The PDK used here is ASAP7 with modified .lib files: the timing, capacitance and power values were changed, while the .lef, .gds and wire RC files are unchanged. All results below are for the modified .lib, and differ from what the original PDK gives.

### src/rtl/apb4_multi_slave_master.sv
// APB4 master bridge: turns a valid/ready request into SETUP/ACCESS phases,
// decodes the address to one of NUM_SLAVES selects and returns the selected response.
module apb4_multi_slave_master #(
   parameter int ADDR_WIDTH     = 32,
   parameter int DATA_WIDTH     = 32,
   parameter int NUM_SLAVES     = 4,
   parameter int SEL_LSB        = 12,
   parameter int SEL_BITS       = 3,
   parameter int TIMEOUT_CYCLES = 16
) (
   input  logic                             PCLK,
   input  logic                             PRESET,
   input  logic                             transfer,
   input  logic                             SWRITE,
   input  logic [ADDR_WIDTH-1:0]            SADDR,
   input  logic [DATA_WIDTH-1:0]            SWDATA,
   input  logic [DATA_WIDTH/8-1:0]          SSTRB,
   input  logic [2:0]                       SPROT,
   output logic                             s_ready,
   output logic                             s_done,
   output logic [DATA_WIDTH-1:0]            s_rdata,
   output logic                             s_err,
   output logic [NUM_SLAVES-1:0]            PSEL,
   output logic                             PENABLE,
   output logic                             PWRITE,
   output logic [ADDR_WIDTH-1:0]            PADDR,
   output logic [DATA_WIDTH-1:0]            PWDATA,
   output logic [DATA_WIDTH/8-1:0]          PSTRB,
   output logic [2:0]                       PPROT,
   input  logic [NUM_SLAVES-1:0]            PREADY,
   input  logic [NUM_SLAVES-1:0]            PSLVERR,
   input  logic [NUM_SLAVES*DATA_WIDTH-1:0] PRDATA
);

   localparam int TCNT_WIDTH = (TIMEOUT_CYCLES > 1) ? $clog2(TIMEOUT_CYCLES + 1) : 1;

   typedef enum logic [1:0] {IDLE, SETUP, ACCESS} state_t;

   state_t                  state, state_next;
   logic [SEL_BITS-1:0]     req_idx;
   logic [NUM_SLAVES-1:0]   req_sel;
   logic                    req_valid;
   logic                    accept;
   logic                    sel_ready;
   logic                    sel_err;
   logic [DATA_WIDTH-1:0]   sel_rdata;
   logic                    expiring;
   logic                    complete;
   logic                    err_pend;
   logic [TCNT_WIDTH-1:0]   tmo_cnt;

   assign req_idx = SADDR[SEL_LSB +: SEL_BITS];

   // An out-of-range index leaves req_sel all-zero, which doubles as the decode-error flag.
   always_comb begin
      req_sel = '0;
      for (int i = 0; i < NUM_SLAVES; i++)
         if (req_idx == SEL_BITS'(i)) req_sel[i] = 1'b1;
   end
   assign req_valid = |req_sel;

   // PSEL is one-hot, so masking with it observes only the addressed slave.
   always_comb begin
      sel_rdata = '0;
      for (int i = 0; i < NUM_SLAVES; i++)
         if (PSEL[i]) sel_rdata = sel_rdata | PRDATA[i*DATA_WIDTH +: DATA_WIDTH];
   end
   assign sel_ready = |(PREADY & PSEL);
   assign sel_err   = |(PSLVERR & PSEL);

   assign expiring = (TIMEOUT_CYCLES != 0) && (state == ACCESS) && !sel_ready &&
                     (tmo_cnt == TCNT_WIDTH'(TIMEOUT_CYCLES - 1));
   assign complete = (state == ACCESS) && (sel_ready || expiring);

   // A decode error accepted while another transfer completes owes its s_done one cycle
   // later; requests are held off in IDLE until that pulse has gone out.
   assign s_ready = ((state == IDLE) && !err_pend) || complete;
   assign accept  = transfer && s_ready;

   always_ff @(posedge PCLK or posedge PRESET) begin
      if (PRESET) state <= IDLE;
      else        state <= state_next;
   end

   always_comb begin
      state_next = state;
      case (state)
         IDLE:    if (accept && req_valid) state_next = SETUP;
         SETUP:   state_next = ACCESS;
         ACCESS:  if (complete) state_next = (accept && req_valid) ? SETUP : IDLE;
         default: state_next = IDLE;
      endcase
   end

   // NOTE: every register sits in the async-reset branch and is updated with <=, so all
   // of them sample the same pre-edge values and a reset clears the bus without a clock.
   always_ff @(posedge PCLK or posedge PRESET) begin
      if (PRESET) begin
         PSEL     <= '0;
         PENABLE  <= 1'b0;
         PWRITE   <= 1'b0;
         PADDR    <= '0;
         PWDATA   <= '0;
         PSTRB    <= '0;
         PPROT    <= '0;
         s_done   <= 1'b0;
         s_rdata  <= '0;
         s_err    <= 1'b0;
         err_pend <= 1'b0;
         tmo_cnt  <= '0;
      end else begin
         s_done <= 1'b0;
         if (err_pend) begin
            s_done   <= 1'b1;
            s_err    <= 1'b1;
            s_rdata  <= '0;
            err_pend <= 1'b0;
         end
         if (state == SETUP) PENABLE <= 1'b1;
         if (state == ACCESS && !sel_ready) tmo_cnt <= tmo_cnt + TCNT_WIDTH'(1);
         if (complete) begin
            s_done  <= 1'b1;
            s_err   <= expiring || sel_err;
            s_rdata <= (expiring || PWRITE) ? '0 : sel_rdata;
            PSEL    <= '0;
            PENABLE <= 1'b0;
         end
         if (accept) begin
            tmo_cnt <= '0;
            if (req_valid) begin
               PSEL    <= req_sel;
               PENABLE <= 1'b0;
               PWRITE  <= SWRITE;
               PADDR   <= SADDR;
               PWDATA  <= SWDATA;
               PSTRB   <= SWRITE ? SSTRB : '0;
               PPROT   <= SPROT;
            end else if (complete) begin
               err_pend <= 1'b1;
            end else begin
               s_done  <= 1'b1;
               s_err   <= 1'b1;
               s_rdata <= '0;
            end
         end
      end
   end

endmodule

### config.mk
export PLATFORM = asap7
export DESIGN_NAME = apb4_multi_slave_master
export DESIGN_NICKNAME = d
export VERILOG_FILES = /design/src/rtl/apb4_multi_slave_master.sv
export SDC_FILE = /design/constraint.sdc
export NUM_CORES = 1
export LEC_CHECK = 0
export BUFFER_PORTS_ARGS = -buffer_cell BUFx4_ASAP7_75t_R
export CORE_UTILIZATION = 46
export CORNER = TC
export DETAILED_ROUTE_END_ITERATION = 8
export PLACE_DENSITY = 0.78
export SYNTH_ARGS = -nofsm -noshare
export SYNTH_HDL_FRONTEND = slang
export SYNTH_SLANG_ARGS = --single-unit
export TC_NLDM_LIB_FILES = /design/modified/asap7sc7p5t_AO_RVT_TT_nldm_211120.lib /design/modified/asap7sc7p5t_INVBUF_RVT_TT_nldm_220122.lib /design/modified/asap7sc7p5t_OA_RVT_TT_nldm_211120.lib /design/modified/asap7sc7p5t_SIMPLE_RVT_TT_nldm_211120.lib /design/modified/asap7sc7p5t_SEQ_RVT_TT_nldm_220123.lib
### constraint.sdc
# times in ps, capacitances in fF
create_clock -name PCLK -period 689 [get_ports PCLK]
set_clock_uncertainty 15 [all_clocks]
set_input_delay 34.45 -clock PCLK [delete_from_list [all_inputs] [get_ports PCLK]]
set_output_delay 34.45 -clock PCLK [all_outputs]
set_load 0.5 [all_outputs]
### asap7_excerpts/config.mk
# Excerpt of asap7/config.mk
# The design's config.mk overrides what is set with ?=.
export DONT_USE_CELLS          = *x1p*_ASAP7* *xp*_ASAP7*
export DONT_USE_CELLS          += SDF* ICG*
export MIN_ROUTING_LAYER       ?= M2
export MIN_CLK_ROUTING_LAYER   ?= M4
export MAX_ROUTING_LAYER       ?= M7
### asap7_excerpts/tech.lef
# Excerpt of asap7/lef/asap7_tech_1x_201209.lef
LAYER M1
  TYPE ROUTING ;
  DIRECTION VERTICAL ;
  PITCH 0.036 ;
  WIDTH 0.018 ;
END M1
LAYER M2
  TYPE ROUTING ;
  DIRECTION HORIZONTAL ;
  WIDTH 0.018 ;
  PITCH 0.045 0.036 ;
END M2
LAYER M3
  TYPE ROUTING ;
  DIRECTION VERTICAL ;
  PITCH 0.036 ;
  WIDTH 0.018 ;
END M3
LAYER M4
  TYPE ROUTING ;
  DIRECTION HORIZONTAL ;
  PITCH 0.048 ;
  WIDTH 0.024 ;
END M4
LAYER M5
  TYPE ROUTING ;
  DIRECTION VERTICAL ;
  PITCH 0.048 ;
  WIDTH 0.024 ;
END M5
LAYER M6
  TYPE ROUTING ;
  DIRECTION HORIZONTAL ;
  PITCH 0.064 ;
  WIDTH 0.032 ;
END M6
LAYER M7
  TYPE ROUTING ;
  DIRECTION VERTICAL ;
  PITCH 0.064 ;
  WIDTH 0.032 ;
  TYPE ROUTING ;
  DIRECTION VERTICAL ;
END M7
# Excerpt of asap7/lef/asap7sc7p5t_28_R_1x_220121a.lef
SITE asap7sc7p5t
  CLASS CORE ;
  SIZE 0.054 BY 0.270 ;
END asap7sc7p5t
### asap7_excerpts/setRC.tcl
# Excerpt of asap7/setRC.tcl
# kohm/um and fF/um, for estimates until the routed wires are extracted.
set_layer_rc -layer M2 -resistance 4.62311E-02 -capacitance 1.84542E-01
set_layer_rc -layer M3 -resistance 3.63251E-02 -capacitance 1.53955E-01
set_layer_rc -layer M4 -resistance 2.03083E-02 -capacitance 1.89434E-01
set_layer_rc -layer M5 -resistance 1.93005E-02 -capacitance 1.71593E-01
set_layer_rc -layer M6 -resistance 1.18619E-02 -capacitance 1.76146E-01
set_layer_rc -layer M7 -resistance 1.25311E-02 -capacitance 1.47030E-01
set_wire_rc -signal -resistance 3.23151E-02 -capacitance 1.73323E-01
set_wire_rc -clock -resistance 5.13971E-02 -capacitance 1.44549E-01
### asap7_excerpts/modified/cells.lib
/* modified .lib: these are not the original PDK's values */
/* Excerpt of the modified library that the flow read. Cells: for some kinds of gate, the type with
   the most instances after synthesis of the first run. Some cells of the worst setup path after
   layout of the first run are included. Some of that path's arcs have their delay table, with only
   the index points near the path's slews and loads. Of an arc's conditions, only those that set its
   delay on the path are kept. Further tables are examples, with their first few index points only.
   Units and nominal conditions, the same in each file, are given once. Everything else is left out.
   */
/* /design/modified/asap7sc7p5t_AO_RVT_TT_nldm_211120.lib (modified) */
library (asap7sc7p5t_AO_RVT_TT_nldm_211120) {
  delay_model : table_lookup;
  capacitive_load_unit (1,ff);
  leakage_power_unit : "1pW";
  time_unit : "1ps";
  voltage_unit : "1V";
  nom_voltage : 0.7;
  lu_table_template (delay_template_7x7_x1) {
    variable_1 : input_net_transition;
    variable_2 : total_output_net_capacitance;
  }
  power_lut_template (power_template_7x7_x1) {
    variable_1 : input_transition_time;
    variable_2 : total_output_net_capacitance;
  }
  cell (AO31x2_ASAP7_75t_R) {
    area : 0.23328;
    pin (Y) {
      direction : output;
      function : "(A1 * A2 * A3) + (B)";
      timing () {
        related_pin : "B";
        timing_sense : positive_unate;
        timing_type : combinational;
        when : "(A1 * A2 * !A3)";
        cell_rise (delay_template_7x7_x1) {
          index_1 ("20, 40, 80, 160");
          index_2 ("2.88, 5.76, 11.52");
          values ( \
            "39.308, 47.5621, 62.3004", \
            "47.1552, 55.4547, 70.273", \
            "59.0922, 67.6779, 82.6801", \
            "76.3466, 85.4182, 100.752" \
          );
        }
      }
    }
    pin (A1) {
      direction : input;
      capacitance : 1.318;
      rise_capacitance : 1.30362;
      fall_capacitance : 1.318;
    }
    pin (A2) {
      direction : input;
      capacitance : 1.22682;
      rise_capacitance : 1.22682;
      fall_capacitance : 1.2245;
    }
    pin (A3) {
      direction : input;
      capacitance : 1.21457;
      rise_capacitance : 1.21457;
      fall_capacitance : 1.21119;
    }
    pin (B) {
      direction : input;
      capacitance : 1.08501;
      rise_capacitance : 1.08501;
      fall_capacitance : 1.08355;
    }
  }
  cell (AOI211x1_ASAP7_75t_R) {
    area : 0.17496;
    pin (Y) {
      direction : output;
      function : "(!A1 * !B * !C) + (!A2 * !B * !C)";
      timing () {
        related_pin : "A2";
        timing_sense : negative_unate;
        timing_type : combinational;
        cell_fall (delay_template_7x7_x1) {
          index_1 ("80, 160, 320");
          index_2 ("0.72, 1.44, 2.88");
          values ( \
            "41.2343, 49.268, 62.3975", \
            "55.2292, 65.5637, 83.1438", \
            "75.2087, 88.7145, 112.006" \
          );
        }
      }
    }
    pin (A1) {
      direction : input;
      capacitance : 0.977409;
      rise_capacitance : 0.9679;
      fall_capacitance : 0.977409;
    }
    pin (A2) {
      direction : input;
      capacitance : 1.07702;
      rise_capacitance : 1.05824;
      fall_capacitance : 1.07702;
    }
    pin (B) {
      direction : input;
      capacitance : 1.048;
      rise_capacitance : 1.03169;
      fall_capacitance : 1.048;
    }
    pin (C) {
      direction : input;
      capacitance : 1.14739;
      rise_capacitance : 1.14739;
      fall_capacitance : 1.14658;
    }
  }
  cell (AOI21x1_ASAP7_75t_R) {
    area : 0.11664;
    leakage_power () {
      value : 95.2193;
    }
    pin (Y) {
      direction : output;
      function : "(!A1 * !B) + (!A2 * !B)";
      timing () {
        related_pin : "B";
        timing_sense : negative_unate;
        timing_type : combinational;
        when : "(A1 * !A2)";
        cell_rise (delay_template_7x7_x1) {
          index_1 ("10, 20");
          index_2 ("0.36, 0.72");
          values ( \
            "12.6748, 14.4575", \
            "16.0848, 18.3031" \
          );
        }
      }
      internal_power () {
        related_pin : "B";
        when : "(!A1 * !A2)";
        rise_power (power_template_7x7_x1) {
          index_1 ("5, 10, 20");
          index_2 ("0.36, 0.72");
          values ( \
            "0.197852, 0.200931", \
            "0.193371, 0.1972", \
            "0.193167, 0.193119" \
          );
        }
      }
    }
    pin (A1) {
      direction : input;
      capacitance : 1.3239;
      rise_capacitance : 1.30761;
      fall_capacitance : 1.3239;
    }
    pin (A2) {
      direction : input;
      capacitance : 1.14631;
      rise_capacitance : 1.14631;
      fall_capacitance : 1.14533;
    }
    pin (B) {
      direction : input;
      capacitance : 1.3499;
      rise_capacitance : 1.3499;
      fall_capacitance : 1.34756;
    }
  }
}
/* /design/modified/asap7sc7p5t_INVBUF_RVT_TT_nldm_220122.lib (modified) */
library (asap7sc7p5t_INVBUF_RVT_TT_nldm_211120) {
  lu_table_template (delay_template_7x7_x1) {
    variable_1 : input_net_transition;
    variable_2 : total_output_net_capacitance;
  }
  power_lut_template (power_template_7x7_x1) {
    variable_1 : input_transition_time;
    variable_2 : total_output_net_capacitance;
  }
  cell (BUFx2_ASAP7_75t_R) {
    area : 0.0729;
    leakage_power () {
      value : 159.618;
    }
    pin (Y) {
      direction : output;
      function : "A";
      timing () {
        related_pin : "A";
        timing_sense : positive_unate;
        timing_type : combinational;
        cell_rise (delay_template_7x7_x1) {
          index_1 ("10, 20, 40");
          index_2 ("1.44, 2.88");
          values ( \
            "26.3241, 30.8904", \
            "30.8687, 35.4658", \
            "38.4044, 43.1456" \
          );
        }
      }
    }
    pin (A) {
      direction : input;
      capacitance : 0.577021;
      rise_capacitance : 0.577021;
      fall_capacitance : 0.576968;
    }
  }
  cell (BUFx6f_ASAP7_75t_R) {
    area : 0.1458;
    pin (Y) {
      direction : output;
      function : "A";
      timing () {
        related_pin : "A";
        timing_sense : positive_unate;
        timing_type : combinational;
        cell_rise (delay_template_7x7_x1) {
          index_1 ("20, 40");
          index_2 ("46.08, 92.16");
          values ( \
            "69.1604, 111.984", \
            "76.3577, 119.267" \
          );
        }
      }
    }
    pin (A) {
      direction : input;
      capacitance : 1.2991;
      rise_capacitance : 1.29783;
      fall_capacitance : 1.2991;
    }
  }
  cell (INVx1_ASAP7_75t_R) {
    area : 0.04374;
    leakage_power () {
      value : 38.3691;
    }
    pin (Y) {
      direction : output;
      function : "!A";
      timing () {
        related_pin : "A";
        timing_sense : negative_unate;
        timing_type : combinational;
        cell_rise (delay_template_7x7_x1) {
          index_1 ("5, 10, 20");
          index_2 ("0.72, 1.44");
          values ( \
            "10.4989, 14.9587", \
            "13.223, 17.6562", \
            "17.6217, 23.2083" \
          );
        }
      }
      internal_power () {
        related_pin : "A";
        rise_power (power_template_7x7_x1) {
          index_1 ("5, 10, 20");
          index_2 ("0.72, 1.44, 2.88");
          values ( \
            "0.121576, 0.124757, 0.126906", \
            "0.116237, 0.119238, 0.120157", \
            "0.114365, 0.116262, 0.120033" \
          );
        }
      }
    }
    pin (A) {
      direction : input;
      capacitance : 0.626127;
      rise_capacitance : 0.626127;
      fall_capacitance : 0.625843;
    }
  }
}
/* /design/modified/asap7sc7p5t_OA_RVT_TT_nldm_211120.lib (modified) */
library (asap7sc7p5t_OA_RVT_TT_nldm_211120) {
  lu_table_template (delay_template_7x7_x1) {
    variable_1 : input_net_transition;
    variable_2 : total_output_net_capacitance;
  }
  cell (OA211x2_ASAP7_75t_R) {
    area : 0.11664;
    leakage_power () {
      value : 152.108;
    }
    pin (Y) {
      direction : output;
      function : "(A1 * B * C) + (A2 * B * C)";
      timing () {
        related_pin : "A1";
        timing_sense : positive_unate;
        timing_type : combinational;
        cell_rise (delay_template_7x7_x1) {
          index_1 ("5, 10");
          index_2 ("1.44, 2.88, 5.76");
          values ( \
            "22.9233, 26.5714, 32.6623", \
            "24.1511, 27.8038, 33.8875" \
          );
        }
      }
    }
    pin (A1) {
      direction : input;
      capacitance : 0.644281;
      rise_capacitance : 0.637722;
      fall_capacitance : 0.644281;
    }
    pin (A2) {
      direction : input;
      capacitance : 0.682319;
      rise_capacitance : 0.681979;
      fall_capacitance : 0.682319;
    }
    pin (B) {
      direction : input;
      capacitance : 0.519832;
      rise_capacitance : 0.519832;
      fall_capacitance : 0.511565;
    }
    pin (C) {
      direction : input;
      capacitance : 0.533879;
      rise_capacitance : 0.533879;
      fall_capacitance : 0.52253;
    }
  }
}
/* /design/modified/asap7sc7p5t_SIMPLE_RVT_TT_nldm_211120.lib (modified) */
library (asap7sc7p5t_SIMPLE_RVT_TT_nldm_211120) {
  lu_table_template (delay_template_7x7_x1) {
    variable_1 : input_net_transition;
    variable_2 : total_output_net_capacitance;
  }
  cell (AND2x2_ASAP7_75t_R) {
    area : 0.08748;
    leakage_power () {
      value : 104.85;
    }
    pin (Y) {
      direction : output;
      function : "(A * B)";
      timing () {
        related_pin : "A";
        timing_sense : positive_unate;
        timing_type : combinational;
        cell_rise (delay_template_7x7_x1) {
          index_1 ("5, 10");
          index_2 ("1.44, 2.88, 5.76");
          values ( \
            "21.9762, 26.0286, 33.0692", \
            "23.3461, 27.3862, 34.454" \
          );
        }
      }
    }
    pin (A) {
      direction : input;
      capacitance : 0.468826;
      rise_capacitance : 0.468826;
      fall_capacitance : 0.456;
    }
    pin (B) {
      direction : input;
      capacitance : 0.510532;
      rise_capacitance : 0.510244;
      fall_capacitance : 0.510532;
    }
  }
  cell (NAND2x1_ASAP7_75t_R) {
    area : 0.08748;
    leakage_power () {
      value : 97.622;
    }
    pin (Y) {
      direction : output;
      function : "(!A) + (!B)";
      timing () {
        related_pin : "A";
        timing_sense : negative_unate;
        timing_type : combinational;
        cell_rise (delay_template_7x7_x1) {
          index_1 ("40, 80");
          index_2 ("1.44, 2.88, 5.76");
          values ( \
            "28.1055, 35.6812, 48.531", \
            "38.6807, 48.7868, 64.7651" \
          );
        }
      }
    }
    pin (A) {
      direction : input;
      capacitance : 1.22783;
      rise_capacitance : 1.22783;
      fall_capacitance : 1.18292;
    }
    pin (B) {
      direction : input;
      capacitance : 1.22801;
      rise_capacitance : 1.22617;
      fall_capacitance : 1.22801;
    }
  }
  cell (NOR2x1_ASAP7_75t_R) {
    area : 0.08748;
    leakage_power () {
      value : 105.04;
    }
    pin (Y) {
      direction : output;
      function : "(!A * !B)";
      timing () {
        related_pin : "A";
        timing_sense : negative_unate;
        timing_type : combinational;
        cell_rise (delay_template_7x7_x1) {
          index_1 ("5, 10, 20");
          index_2 ("0.72, 1.44, 2.88");
          values ( \
            "11.8701, 15.4584, 22.5274", \
            "13.7931, 17.4097, 24.5155", \
            "16.8464, 20.8708, 28.0146" \
          );
        }
      }
    }
    pin (A) {
      direction : input;
      capacitance : 1.39189;
      rise_capacitance : 1.3396;
      fall_capacitance : 1.39189;
    }
    pin (B) {
      direction : input;
      capacitance : 1.41388;
      rise_capacitance : 1.41388;
      fall_capacitance : 1.41045;
    }
  }
  cell (OR2x2_ASAP7_75t_R) {
    area : 0.08748;
    leakage_power () {
      value : 109.636;
    }
    pin (Y) {
      direction : output;
      function : "(A) + (B)";
      timing () {
        related_pin : "A";
        timing_sense : positive_unate;
        timing_type : combinational;
        cell_rise (delay_template_7x7_x1) {
          index_1 ("5, 10");
          index_2 ("1.44, 2.88, 5.76");
          values ( \
            "19.9984, 23.645, 30.1682", \
            "21.9053, 25.569, 32.0953" \
          );
        }
      }
    }
    pin (A) {
      direction : input;
      capacitance : 0.557389;
      rise_capacitance : 0.545004;
      fall_capacitance : 0.557389;
    }
    pin (B) {
      direction : input;
      capacitance : 0.57284;
      rise_capacitance : 0.57284;
      fall_capacitance : 0.571515;
    }
  }
  cell (TIEHIx1_ASAP7_75t_R) {
    area : 0.04374;
    leakage_power () {
      value : 1.25387;
    }
    pin (H) {
      direction : output;
      function : "1";
    }
  }
  cell (XNOR2x2_ASAP7_75t_R) {
    area : 0.16038;
    leakage_power () {
      value : 175.037;
    }
    pin (Y) {
      direction : output;
      function : "(A * B) + (!A * !B)";
      timing () {
        related_pin : "A";
        timing_sense : positive_unate;
        timing_type : combinational;
        when : "B";
        cell_rise (delay_template_7x7_x1) {
          index_1 ("5, 10");
          index_2 ("1.44, 2.88, 5.76");
          values ( \
            "27.4832, 32.1214, 40.0867", \
            "28.9323, 33.5699, 41.5367" \
          );
        }
      }
    }
    pin (A) {
      direction : input;
      capacitance : 1.08937;
      rise_capacitance : 1.0846;
      fall_capacitance : 1.08937;
    }
    pin (B) {
      direction : input;
      capacitance : 1.05319;
      rise_capacitance : 1.05319;
      fall_capacitance : 0.936062;
    }
  }
}
/* /design/modified/asap7sc7p5t_SEQ_RVT_TT_nldm_220123.lib (modified) */
library (asap7sc7p5t_SEQ_RVT_TT_nldm_220123) {
  lu_table_template (delay_template_7x7) {
    variable_1 : input_net_transition;
    variable_2 : total_output_net_capacitance;
  }
  power_lut_template (passive_power_template_7x1) {
    variable_1 : input_transition_time;
  }
  cell (DFFASRHQNx1_ASAP7_75t_R) {
    area : 0.37908;
    leakage_power () {
      value : 328.953;
    }
    pin (QN) {
      direction : output;
      function : "IQN";
      timing () {
        related_pin : "CLK";
        timing_sense : non_unate;
        timing_type : rising_edge;
        cell_fall (delay_template_7x7) {
          index_1 ("10, 20, 40, 80");
          index_2 ("2.88, 5.76, 11.52");
          values ( \
            "108.934, 130.152, 164.311", \
            "114.244, 135.466, 169.627", \
            "123.199, 144.427, 178.613", \
            "136.188, 157.422, 191.613" \
          );
        }
      }
    }
    pin (CLK) {
      direction : input;
      capacitance : 0.527705;
      rise_capacitance : 0.527705;
      fall_capacitance : 0.525649;
      internal_power () {
        when : "(!D * !RESETN * !SETN * !QN)";
        rise_power (passive_power_template_7x1) {
          index_1 ("5, 10, 20");
          values ( \
            "0.261674, 0.258826, 0.254043" \
          );
        }
      }
    }
    pin (D) {
      direction : input;
      capacitance : 0.640314;
      rise_capacitance : 0.640314;
      fall_capacitance : 0.636981;
    }
    pin (RESETN) {
      direction : input;
      capacitance : 0.843361;
      rise_capacitance : 0.843361;
      fall_capacitance : 0.840549;
    }
    pin (SETN) {
      direction : input;
      capacitance : 1.23057;
      rise_capacitance : 1.22805;
      fall_capacitance : 1.23057;
    }
    ff (IQN,IQNN) {
      clear : "!SETN";
      clocked_on : "CLK";
      next_state : "!D";
      preset : "!RESETN";
    }
  }
}
(results with the modified .lib)
The excerpt's cells in the synthesized netlist of the first run
Cells by type: DFFASRHQNx1 (number 119, total area 45.111 µm²); INVx1 (number 114, total area 4.986 µm²); AOI21x1 (number 68, total area 7.932 µm²); AOI211x1 (number 67, total area 11.722 µm²); BUFx2 (number 43, total area 3.135 µm²); OA211x2 (number 7, total area 0.816 µm²); AND2x2 (number 5, total area 0.437 µm²); NAND2x1 (number 5, total area 0.437 µm²); NOR2x1 (number 4, total area 0.350 µm²); OR2x2 (number 3, total area 0.262 µm²); BUFx6f (number 2, total area 0.292 µm²); AO31x2 (number 1, total area 0.233 µm²); XNOR2x2 (number 1, total area 0.160 µm²); TIEHIx1 (number 1, total area 0.044 µm²); types not in the excerpt (16) (number 142, total area 17.365 µm²); all cells (number 582, total area 93.283 µm²).

Slew, load and delay along the final worst setup path of the first run
Extracted parasitics: loads include the wires, and delays are computed at the effective capacitance, not at the whole load.

Path kind: flip-flop to flip-flop. Launch clock arrival: 122.6 ps.

Arc by arc: DFFASRHQNx1 (arc CLK->QN, transitions rise->fall, wire delay to the input 0.0 ps, input slew 21.7 ps, load 4.30 fF, arc delay 125.3 ps); NAND2x1 (arc A->Y, transitions fall->rise, wire delay to the input 0.1 ps, input slew 77.6 ps, load 5.39 fF, arc delay 61.4 ps); AO31x2 (arc B->Y, transitions rise->rise, wire delay to the input 0.9 ps, input slew 74.6 ps, load 3.04 fF, arc delay 57.8 ps); BUFx6f (arc A->Y, transitions rise->rise, wire delay to the input 0.3 ps, input slew 27.3 ps, load 81.38 fF, arc delay 68.4 ps); AOI211x1 (arc A2->Y, transitions rise->fall, wire delay to the input 74.6 ps, input slew 290.5 ps, load 1.05 fF, arc delay 77.4 ps); BUFx2 (arc A->Y, transitions fall->fall, wire delay to the input 0.1 ps, input slew 82.9 ps, load 1.49 fF, arc delay 55.2 ps); AOI21x1 (arc B->Y, transitions fall->rise, wire delay to the input 0.2 ps, input slew 17.6 ps, load 0.62 fF, arc delay 16.8 ps); BUFx2 (arc A->Y, transitions rise->rise, wire delay to the input 0.0 ps, input slew 31.3 ps, load 1.02 fF, arc delay 33.7 ps).

Arrival time: 695.0 ps. Data required time: 770.3 ps. Path slack: 75.3 ps.

(results with the modified .lib)
==> results of run 1 <==
==> final cells by class <==
type                       instances  share of cell area, %
clock inverter                    10                 0.4853
clock buffer                      21                  2.268
multi-input combinational        289                  23.40
tie                              119                  3.150
tap                              104                  1.835
timing repair buffer             730                  38.30
sequential                       119                  27.30
inverter                         120                  3.265
==> repair_timing <==
action / 4_1_cts / 5_1_grt
hold buffers: 226 / 167
setup buffers: 0 / 0
endpoints found under the hold margin: 144 / 53
==> worst reg2reg max path, stage delays in order, from the launching register on <==
cell	delay, ps
DFFASRHQNx1	125
NAND2x1	61
AO31x2	59
BUFx6f	69
AOI211x1	152
BUFx2	55
AOI21x1	17
BUFx2	34
==> stage by stage <==
step / hold WS (ps) / cell area, um2 / util (%) / setup slack [ps] / cells
finish: 1.376 / 165.3 / 82.88 / 75.29 / 1512
global route: -1.504 / 165.3 / 82.88 / 76.13 / 1512
CTS: -64.86 / 153.1 / 76.77 / 90.37 / 1345
detailed placement: 51.33 / 132.1 / 66.23 / 190.1 / 1088
global placement: 53.03 / 131.8 / 66.08 / 193.1 / 1086
floorplan: 27.48 / 98.44 / - / 94.58 / 700
==> registers in the layout, indices dropped and copies added (netlist names) <==
signal	cells
PWRITE	1
PPROT	3
PENABLE	1
state	2
s_rdata	32
PWDATA	32
PSEL	4
err_pend	1
tmo_cnt	5
s_err	1
s_done	1
PADDR	32
PSTRB	4
==> power groups by stage <==
stage	logic (W)	clock network [W]	registers (W)
2_1_floorplan	0.000274	0	0.000370
4_1_cts	0.000459	0.000161	0.000370
5_1_grt	0.000540	0.000169	0.000377
3_3_place_gp	0.000423	0	0.000374
6_report	0.000514	0.000161	0.000373
3_5_place_dp	0.000427	0	0.000374
==> routing by layer <==
layer | GRT usage [%] | vias up | routed length (um) | share of wire (%)
M7 | 0 | - | 0 | 0
M6 | 0 | 0 | 0 | 0
M5 | 3.971 | 0 | 123 | 3.8
M4 | 6.783 | 141 | 528 | 16
M3 | 26.58 | 972 | 1617 | 50
M2 | 30.33 | 5185 | 994 | 30
M1 | - | 3617 | - | -
==> logic make-up (layout without fill, tap and decap cells) <==
family	Yosys count	after routing	share of synthesized area, %
AOI/OAI and AO/OA	262	262	38.59
xor gates and xnor gates	2	2	0.3439
buffers and inverters	173	881	10.16
DFF	119	119	48.36
other	1	119	0.04689
and+or+nand+nor	25	25	2.501
==> cell usage in the layout (no fill, tap or decap) <==
master	count
BUFx3	7
AO31x2	1
AOI21x1	68
XNOR2x2	1
AOI22x1	3
INVx1	113
AO32x1	32
NOR2x1	4
BUFx2	395
OR4x1	1
NAND2x1	5
INVx2	5
AO21x1	6
AO21x2	1
AND2x2	5
OA21x2	4
OAI21x1	1
INVx4	6
TIEHIx1	119
INVx3	6
AOI211x1	67
OA211x2	7
BUFx4f	2
AO22x1	35
AO221x1	37
OR3x1	2
XOR2x2	1
BUFx6f	8
BUFx4	323
NAND3x1	1
AND3x1	2
DFFASRHQNx1	119
BUFx10	16
OR2x2	3
OR5x1	2
==> path summary, 6_finish.rpt <==
path	slack (ps)	endpoint	from
worst max-delay path	75	PWDATA[13]	state[0]
worst min-delay path	1	PADDR[13]	PRESET
worst max register to register	75	PWDATA[13]	state[0]
worst min register to register	77	PADDR[9]	PADDR[9]
max in group asynchronous	567	s_rdata[0]	PRESET
min in group PCLK	3	PWDATA[27]	SWDATA[27]
==> results.md, run 1 <==
* Status: finished clean
* Residual DRC at 0
* Area growth from synthesis to layout at 77.15%
* Sequential fraction of the synthesis area at 48.36%
* Max H-tree Level at 4
* Routability cong. at 0.5661
* Antenna diodes at 0
* Worst slew pin tran at 290.9 ps
* Max Buffers Root-to-Sink at 2
* TritonRoute pass-1 iters at 4
* GR Overflow Total at 0
* GR Util All Layers at 13.73%
* Die H at 16.24 um
* Die Span X at 16.24 um
* Cts bufs inserted at 17
* CTS tree: done
* Syn Area/Cell at 0.1603 um2
* Synth area leaders: DFFASRHQNx1, AOI211x1, AOI21x1
* Post-Synthesis Cell Area at 93.28 um2
* Area of the multi-input gates at 38.67 um2
* Synth Flop Type: DFFASRHQNx1
* Crit share post-route at 89.07%
* CTS Sinks at 119
* Final Net Count at 1,607
* CTS resizes at 0
* Initial drt markers at 291
* Most used cell, CP: BUFx2
* Crit. End Element: register
* DIE AREA at 263.7 um2
* WP depth at 7
* Final setup fails at 0
* Clock-pin slew on the worst setup and hold paths at 22 ps
* PortBufs at 322
* Vias in the first global route at 8,539
* Hold Fails Final Rpt at 0
* DR vias/cell at 6.558
* Critical Path RT at 770 ps
* Share of flip-flops with an asynchronous set or reset at 100.0%
* Fmax at 1.629 GHz
* Critical Path AT at 695 ps
* Area share of the largest cell type after synthesis at 48.36%
* Max FO, Critical Path at 69
* Via Count at 9,915
* Reg2Reg Depth at 7
* Fillers at 773
* RSZ-0062 raised after global routing: no
* Routed WL per cell at 2.158 um
* WP buf/inv at 3
* Clk Latency, worst-skew pair at 123 ps
* Synth area leader: DFFASRHQNx1
* Warnings from Yosys at 1
* Cell Int Power at 0.0005913 W
* Synth cell types at 30
* Share of cells above drive strength 1 at 56.18%
* I/O Pins at 323
* Tot Pwr at 0.001049 W
* Crit-path cells: NAND2x1 -> AO31x2 -> BUFx6f -> AOI211x1 -> BUFx2 -> AOI21x1 -> BUFx2
* Row count at 52
* Max_slew headroom at 9.085%
* Tightest Hold Check Type: input port to asynchronous set/reset pin
* Post-detail-place hpwl at 1.934 mm
* Slowest stage delay, CP at 125 ps
* Initial Util at 46.78%
* Worst Setup Path Type: register to register
* Maximum vdd drop at 0.003119 V
* Most common cell in the netlist: DFFASRHQNx1
* CP delay by family, top: buffers and inverters
* Root Buffer: BUFx4
* Max Cap Violations at 0
* Final ANT Viol Nets at 0
* Sequential Power Share at 35.6%
* Largest net degree at the start of global routing at 79
* Pwr Density at 6345 mW/mm2
* Final TNS setup at 0 ps
* Clock share of power at 15.3%
* Most frequent cells after synthesis: DFFASRHQNx1, INVx1, AOI21x1
* Post-route minimum period at 613.7 ps
* Leakage at 144.5 nW
* First-pass GRT wire length at 4.613 mm
* CP max-delay cell: DFFASRHQNx1
* Comb pwr share at 49.1%
* Pins Over Slew Limit at 0
* Core Box Area at 199.4 um2
* Storage element area at 45.11 um2
* Net Sw Frac at 43.59%
* Worst setup SP type: register
* Cells after Synth at 582
* Net switching power at 0.0004571 W
* WL final at 3.263 mm
* Number of synthesized register bits at 119
Note: power is estimated with default switching activity, not from simulation.
==> run 2, diff against run 1 <==
--- a/config.mk
+++ b/config.mk
@@ -9,7 +9,7 @@
 export CORE_UTILIZATION = 46
 export CORNER = TC
 export DETAILED_ROUTE_END_ITERATION = 8
-export PLACE_DENSITY = 0.78
+export PLACE_DENSITY_LB_ADDON = 0.05
 export SYNTH_ARGS = -nofsm -noshare
 export SYNTH_HDL_FRONTEND = slang
 export SYNTH_SLANG_ARGS = --single-unit
(results with the modified .lib)
==> run 2 against run 1 <==
Effect of this change:
- the run now ends with max-slew violations unresolved
- total power increased by 4.9%
- utilization increased by 1.4 points
- first-iteration DRC count increased by 17%
- clock power increased by 28%
- register-to-register slack improved by 14 ps
- worst hold slack improved by 0.93 ps
- die area unchanged
- via count increased by 1.0%
- critical path depth unchanged
- critical path type unchanged
==> results.md, run 2 (synthesis results as in run 1) <==
* Reg2reg start: state[0]
* Comb pwr share at 47.4%
* Reg2Reg Setup Slack at 89 ps
* Row count at 52
* CP max-delay cell: DFFASRHQNx1
* DIE AREA at 263.7 um2
* Routability cong. at 0.5779
* Worst slew pin tran at 348.0 ps
* Most used cell, CP: BUFx2
* Failing checks: max-slew violations
* Antenna diodes at 0
* Maximum vdd drop at 0.003410 V
* Max H-tree Level at 4
* Initial Util at 46.78%
* Share of cells above drive strength 1 at 56.52%
* Worst hold margin at 2.304 ps
* Post-route minimum period at 599.9 ps
* Finished Cell Area at 168.1 um2
* RSZ-0062 raised after global routing: no
* Routed WL per cell at 2.082 um
* Placed cell count at 1,087
* CTS Sinks at 119
* WL final at 3.171 mm
* Worst Setup Path Type: register to register
* Worst Hold Depth at 6
* DR vias/cell at 6.576
* Worst R2R End: PADDR[26]
* Clock share of power at 18.7%
* GR Overflow Total at 0
* WP depth at 7
* Area of the multi-input gates at 38.67 um2
* Critical Path AT at 680 ps
* Die H at 16.24 um
* Largest net degree at the start of global routing at 76
* Max Cap Violations at 0
* Sequential Power Share at 33.9%
* Clock-pin slew on the worst setup and hold paths at 25 ps
* Final Net Count at 1,617
* Root Buffer: BUFx4
* Residual DRC at 0
* Storage element area at 45.11 um2
* Status: complete, but fails checks
* Final TNS setup at 0 ps
* Placed instance area at 131.9 um2
* Most common cell after layout, fill and taps aside: BUFx2
* CP delay by family, top: compound AO/OA/AOI/OAI gates
* GR Util All Layers at 13.44%
* Post-detail-place hpwl at 1.904 mm
* Worst setup SP type: register
* Leakage at 149.1 nW
* Clk Latency, worst-skew pair at 124 ps
* Highest-count cells in the layout ignoring fill and taps: BUFx2, BUFx4, DFFASRHQNx1, TIEHIx1, INVx1
* DP Worst Slack at 142.2 ps
* Via Count at 10,020
* Worst Setup EP: PADDR[26]
* PortBufs at 322
* Final non-filler cell total at 1,523
* Crit. End Element: register
* Die Span X at 16.24 um
* WP buf/inv at 3
* Max_slew headroom at -8.758%
* Net switching power at 0.0004673 W
* Net Sw Frac at 42.50%
* Max Buffers Root-to-Sink at 2
* Biggest registers after layout: PADDR (32), PWDATA (32), s_rdata (32)
* TritonRoute pass-1 iters at 4
* Crit-path cells: NAND2x1 -> AO31x2 -> BUFx6f -> AOI211x1 -> BUFx2 -> AOI21x1 -> BUFx2
* Cts bufs inserted at 17
* Tightest Hold Check Type: input port to register
* Vias in the first global route at 8,721
* Max FO, Critical Path at 53
* Fmax at 1.667 GHz
* Reg2Reg Depth at 7
* Core Box Area at 199.4 um2
* Critical Path RT at 769 ps
* Hold Fails Final Rpt at 0
* Slowest stage delay, CP at 127 ps
* Pins Over Slew Limit at 44
* Pwr Density at 6539 mW/mm2
* CP Launch Point: state[0]
* I/O Pins at 323
* Final setup fails at 0
* First-pass GRT wire length at 4.526 mm
* Initial drt markers at 341
* Cell Int Power at 0.0006321 W
* Crit share post-route at 87.07%
* Fillers at 811
* Final ANT Viol Nets at 0
* CTS tree: done
* Final Worst Setup Slack at 89.11 ps
* Area growth from synthesis to layout at 80.24%
-- run 2: changes by cell type in the layout (fill, tap and decap cells not counted), sizes merged --
| cell | change |
|---|---|
| BUF | +11 |
| CKINVDC | +1 |
| INV | -1 |
-- run 2: final cells by class --
cell class	count	area share, %
clock buffers	22	3.304
flip-flops and latches	119	26.83
repair buffers	740	38.09
inverters	120	3.208
well taps	104	1.804
clock inverters	10	0.6677
tie cells	119	3.096
multi-input cells	289	23.00
-- run 2: routing by layer --
layer	wire, um	track usage (%)	share of wire (%)	up-vias
M6	0	0	0	0
M1	-	-	-	3638
M7	0	0	0	-
M2	968	28.83	31	5274
M5	158	4.483	5.0	2
M4	460	5.932	15	179
M3	1584	26.75	50	923
-- run 2: worst min path at each step --
stage                from    endpoint
2_1_floorplan    transfer    err_pend
5_1_grt         SWDATA[9]   PWDATA[9]
3_3_place_gp    SADDR[11]   PADDR[11]
4_1_cts         SADDR[31]   PADDR[31]
6_report       SWDATA[29]  PWDATA[29]
3_5_place_dp    SWDATA[3]   PWDATA[3]
-- run 2: repair_timing --
item                       4_1_cts  5_1_grt
hold endpoints to repair       169      109
hold buffers                   225      179
setup endpoints to repair        0        0
setup buffers                    0        0
gates resized for setup          0        0
-- run 2: power groups by stage --
stage | clock network, W | registers, W | logic, W
after detailed placement | 0 | 0.000375 | 0.000426
final | 0.000206 | 0.000373 | 0.000521
after floorplan | 0 | 0.000370 | 0.000274
after global routing | 0.000215 | 0.000377 | 0.000549
after global placement | 0 | 0.000375 | 0.000425
after CTS | 0.000207 | 0.000370 | 0.000467
-- run 2: metrics by stage --
stage | total power, W | utilization [%]
2_1_floorplan | 0.0006438 | -
3_3_place_gp | 0.0008007 | 66.15
3_5_place_dp | 0.0008019 | 66.15
4_1_cts | 0.001045 | 77.73
5_1_grt | 0.001141 | 84.32
6_report | 0.001100 | 84.32
-- run 2: worst reg2reg max path: cells and delay by family, from the launching register on --
family | cells | stage delay, ps
flip-flops | 1 | 127
buffers and inverters | 3 | 162
AO/OA/AOI/OAI | 3 | 206
AND/OR/NAND/NOR | 1 | 62
==> run 3, diff against run 2 <==
--- a/config.mk
+++ b/config.mk
@@ -6,7 +6,7 @@
 export NUM_CORES = 1
 export LEC_CHECK = 0
 export BUFFER_PORTS_ARGS = -buffer_cell BUFx4_ASAP7_75t_R
-export CORE_UTILIZATION = 46
+export CORE_UTILIZATION = 49
 export CORNER = TC
 export DETAILED_ROUTE_END_ITERATION = 8
 export PLACE_DENSITY_LB_ADDON = 0.05
(results with the modified .lib)
==> run 3 against run 2 <==
Effect of this change:
- the run now ends clean
- flip-flop and latch count unchanged
- critical path depth unchanged
- sequential power increased by 1%
- largest cell class unchanged
==> results.md, run 3 (synthesis results as in run 1) <==
* WL final at 3.282 mm
* Crit. End Element: output pin
* Area growth from synthesis to layout at 75.87%
* DIE AREA at 249.5 um2
* Post-route minimum period at 632.6 ps
* Final TNS setup at 0 ps
* Clock-pin slew on the worst setup and hold paths at 24 ps
* Worst Setup Path Type: register to output pin
* Clk Latency, worst-skew pair at 123 ps
* Residual DRC at 0
* GR Overflow Total at 0
* Max Buffers Root-to-Sink at 2
* Row count at 50
* Crit share post-route at 91.81%
* Tightest Hold Check Type: input port to asynchronous set/reset pin
* Core Box Area at 185.9 um2
* Biggest registers after layout: PADDR (32), PWDATA (32), s_rdata (32)
* GR Util All Layers at 14.48%
* Maximum vdd drop at 0.002806 V
* RSZ-0062 raised after global routing: no
* Reg2reg start: state[0]
* Pwr Density at 6365 mW/mm2
* I/O Pins at 323
* Final setup fails at 0
* Vias in the first global route at 8,719
* Highest-count cells in the layout ignoring fill and taps: BUFx2, BUFx4, DFFASRHQNx1, TIEHIx1, INVx1
* Die H at 15.80 um
* CTS resizes at 0
* Crit-path cells: OR2x2 -> OR3x1 -> AO31x2 -> BUFx6f -> BUFx6f -> NAND2x1 -> BUFx4
* Initial drt markers at 366
* TritonRoute pass-1 iters at 5
* Final ANT Viol Nets at 0
* Largest net degree at the start of global routing at 88
* Hold Fails Final Rpt at 0
* Initial Util at 50.18%
* Reg2Reg Setup Slack at 103 ps
* First-pass GRT wire length at 4.597 mm
* Routed WL per cell at 2.201 um
* Pins Over Slew Limit at 0
* Worst slew pin tran at 289.0 ps
* Antenna diodes at 0
* CP Launch Point: tmo_cnt[1]
* CTS Sinks at 119
* Final Net Count at 1,590
* Status: finished clean
* Most used cell, CP: BUFx6f
* Worst hold margin at 3.048 ps
* Share of cells above drive strength 1 at 55.64%
* Post-detail-place hpwl at 2.004 mm
* Max Cap Violations at 0
* Leakage at 143.6 nW
* CTS tree: done
* Worst setup SP type: register
* Root Buffer: BUFx4
* Most common cell after layout, fill and taps aside: BUFx2
* Via Count at 9,954
* Max H-tree Level at 4
* Die Span X at 15.80 um
* Critical Path AT at 583 ps
* CP max-delay cell: DFFASRHQNx1
* Max_slew headroom at 9.692%
* DR vias/cell at 6.676
* Routability cong. at 0.6201
* Max FO, Critical Path at 41
* Cts bufs inserted at 17
* Total setup buffers inserted after CTS at 0
* Fmax at 1.581 GHz
* Critical Path RT at 640 ps
* Slowest stage delay, CP at 123 ps
* Fin util at 88.25%
* PortBufs at 322
[run 3: changes by cell type in the layout (fill, tap and decap cells not counted), sizes merged]
cell / change
BUF: -27
CKINVDC: -1
[run 3: final cells by class]
| class | count | area [um2] |
|---|---|---|
| Sequential cell | 119 | 45.11 |
| Tap cell | 100 | 2.916 |
| Tie cell | 119 | 5.205 |
| Fill cell | 643 | 21.84 |
| Clock inverter | 9 | 0.7290 |
| Clock buffer | 22 | 3.907 |
| Inverter | 120 | 5.395 |
| Multi-Input combinational cell | 289 | 38.67 |
| Timing Repair Buffer | 713 | 62.13 |
[run 3: where the power goes]
part / switching (W) / leakage [nW] / internal, W
Combinational: 0.000289 / 113 / 0.000216
Sequential: 0.0000716 / 23.3 / 0.000306
Clock: 0.0000950 / 7.22 / 0.0000669
Total: 0.000455 / 144 / 0.000589
[run 3: metrics by stage]
step | std cells | setup WS (ps) | power [W] | cell area [um2]
2_1_floorplan | 700 | 94.58 | 0.0006438 | 98.44
3_3_place_gp | 1084 | 178.9 | 0.0007944 | 131.9
3_5_place_dp | 1084 | 164.5 | 0.0008025 | 131.9
4_1_cts | 1340 | 55.08 | 0.0009857 | 153.0
5_1_grt | 1491 | 38.06 | 0.001082 | 164.1
6_report | 1491 | 56.40 | 0.001044 | 164.1
[run 3: final timing paths]
check                             endpoint  cells after the start
worst max-delay path               s_ready                      7
worst min-delay path             PADDR[17]                      5
worst max register to register   PADDR[10]                      8
worst min register to register       s_err                      1
max in group asynchronous       PWDATA[18]                      5
min in group PCLK                 PADDR[1]                      6
[run 3: critical path, delay by kind of cell (launching register included)]
kind | cells | cell delay (ps)
simple gates | 3 | 113
buf+inv | 3 | 178
flops | 1 | 123
compound gates | 1 | 34
[run 3: per-layer routing]
layer | global-route usage (%) | wire (um) | vias up
M1 | - | - | 3583
M2 | 30.32 | 926 | 5120
M3 | 30.15 | 1711 | 1057
M4 | 5.772 | 480 | 194
M5 | 4.726 | 162 | 0
M6 | 0 | 0 | 0
M7 | 0 | 0 | -
[run 3: repair_timing]
action,CTS,global route
setup endpoints to repair,0,0
hold buffers,225,150
endpoints found under the hold margin,146,40
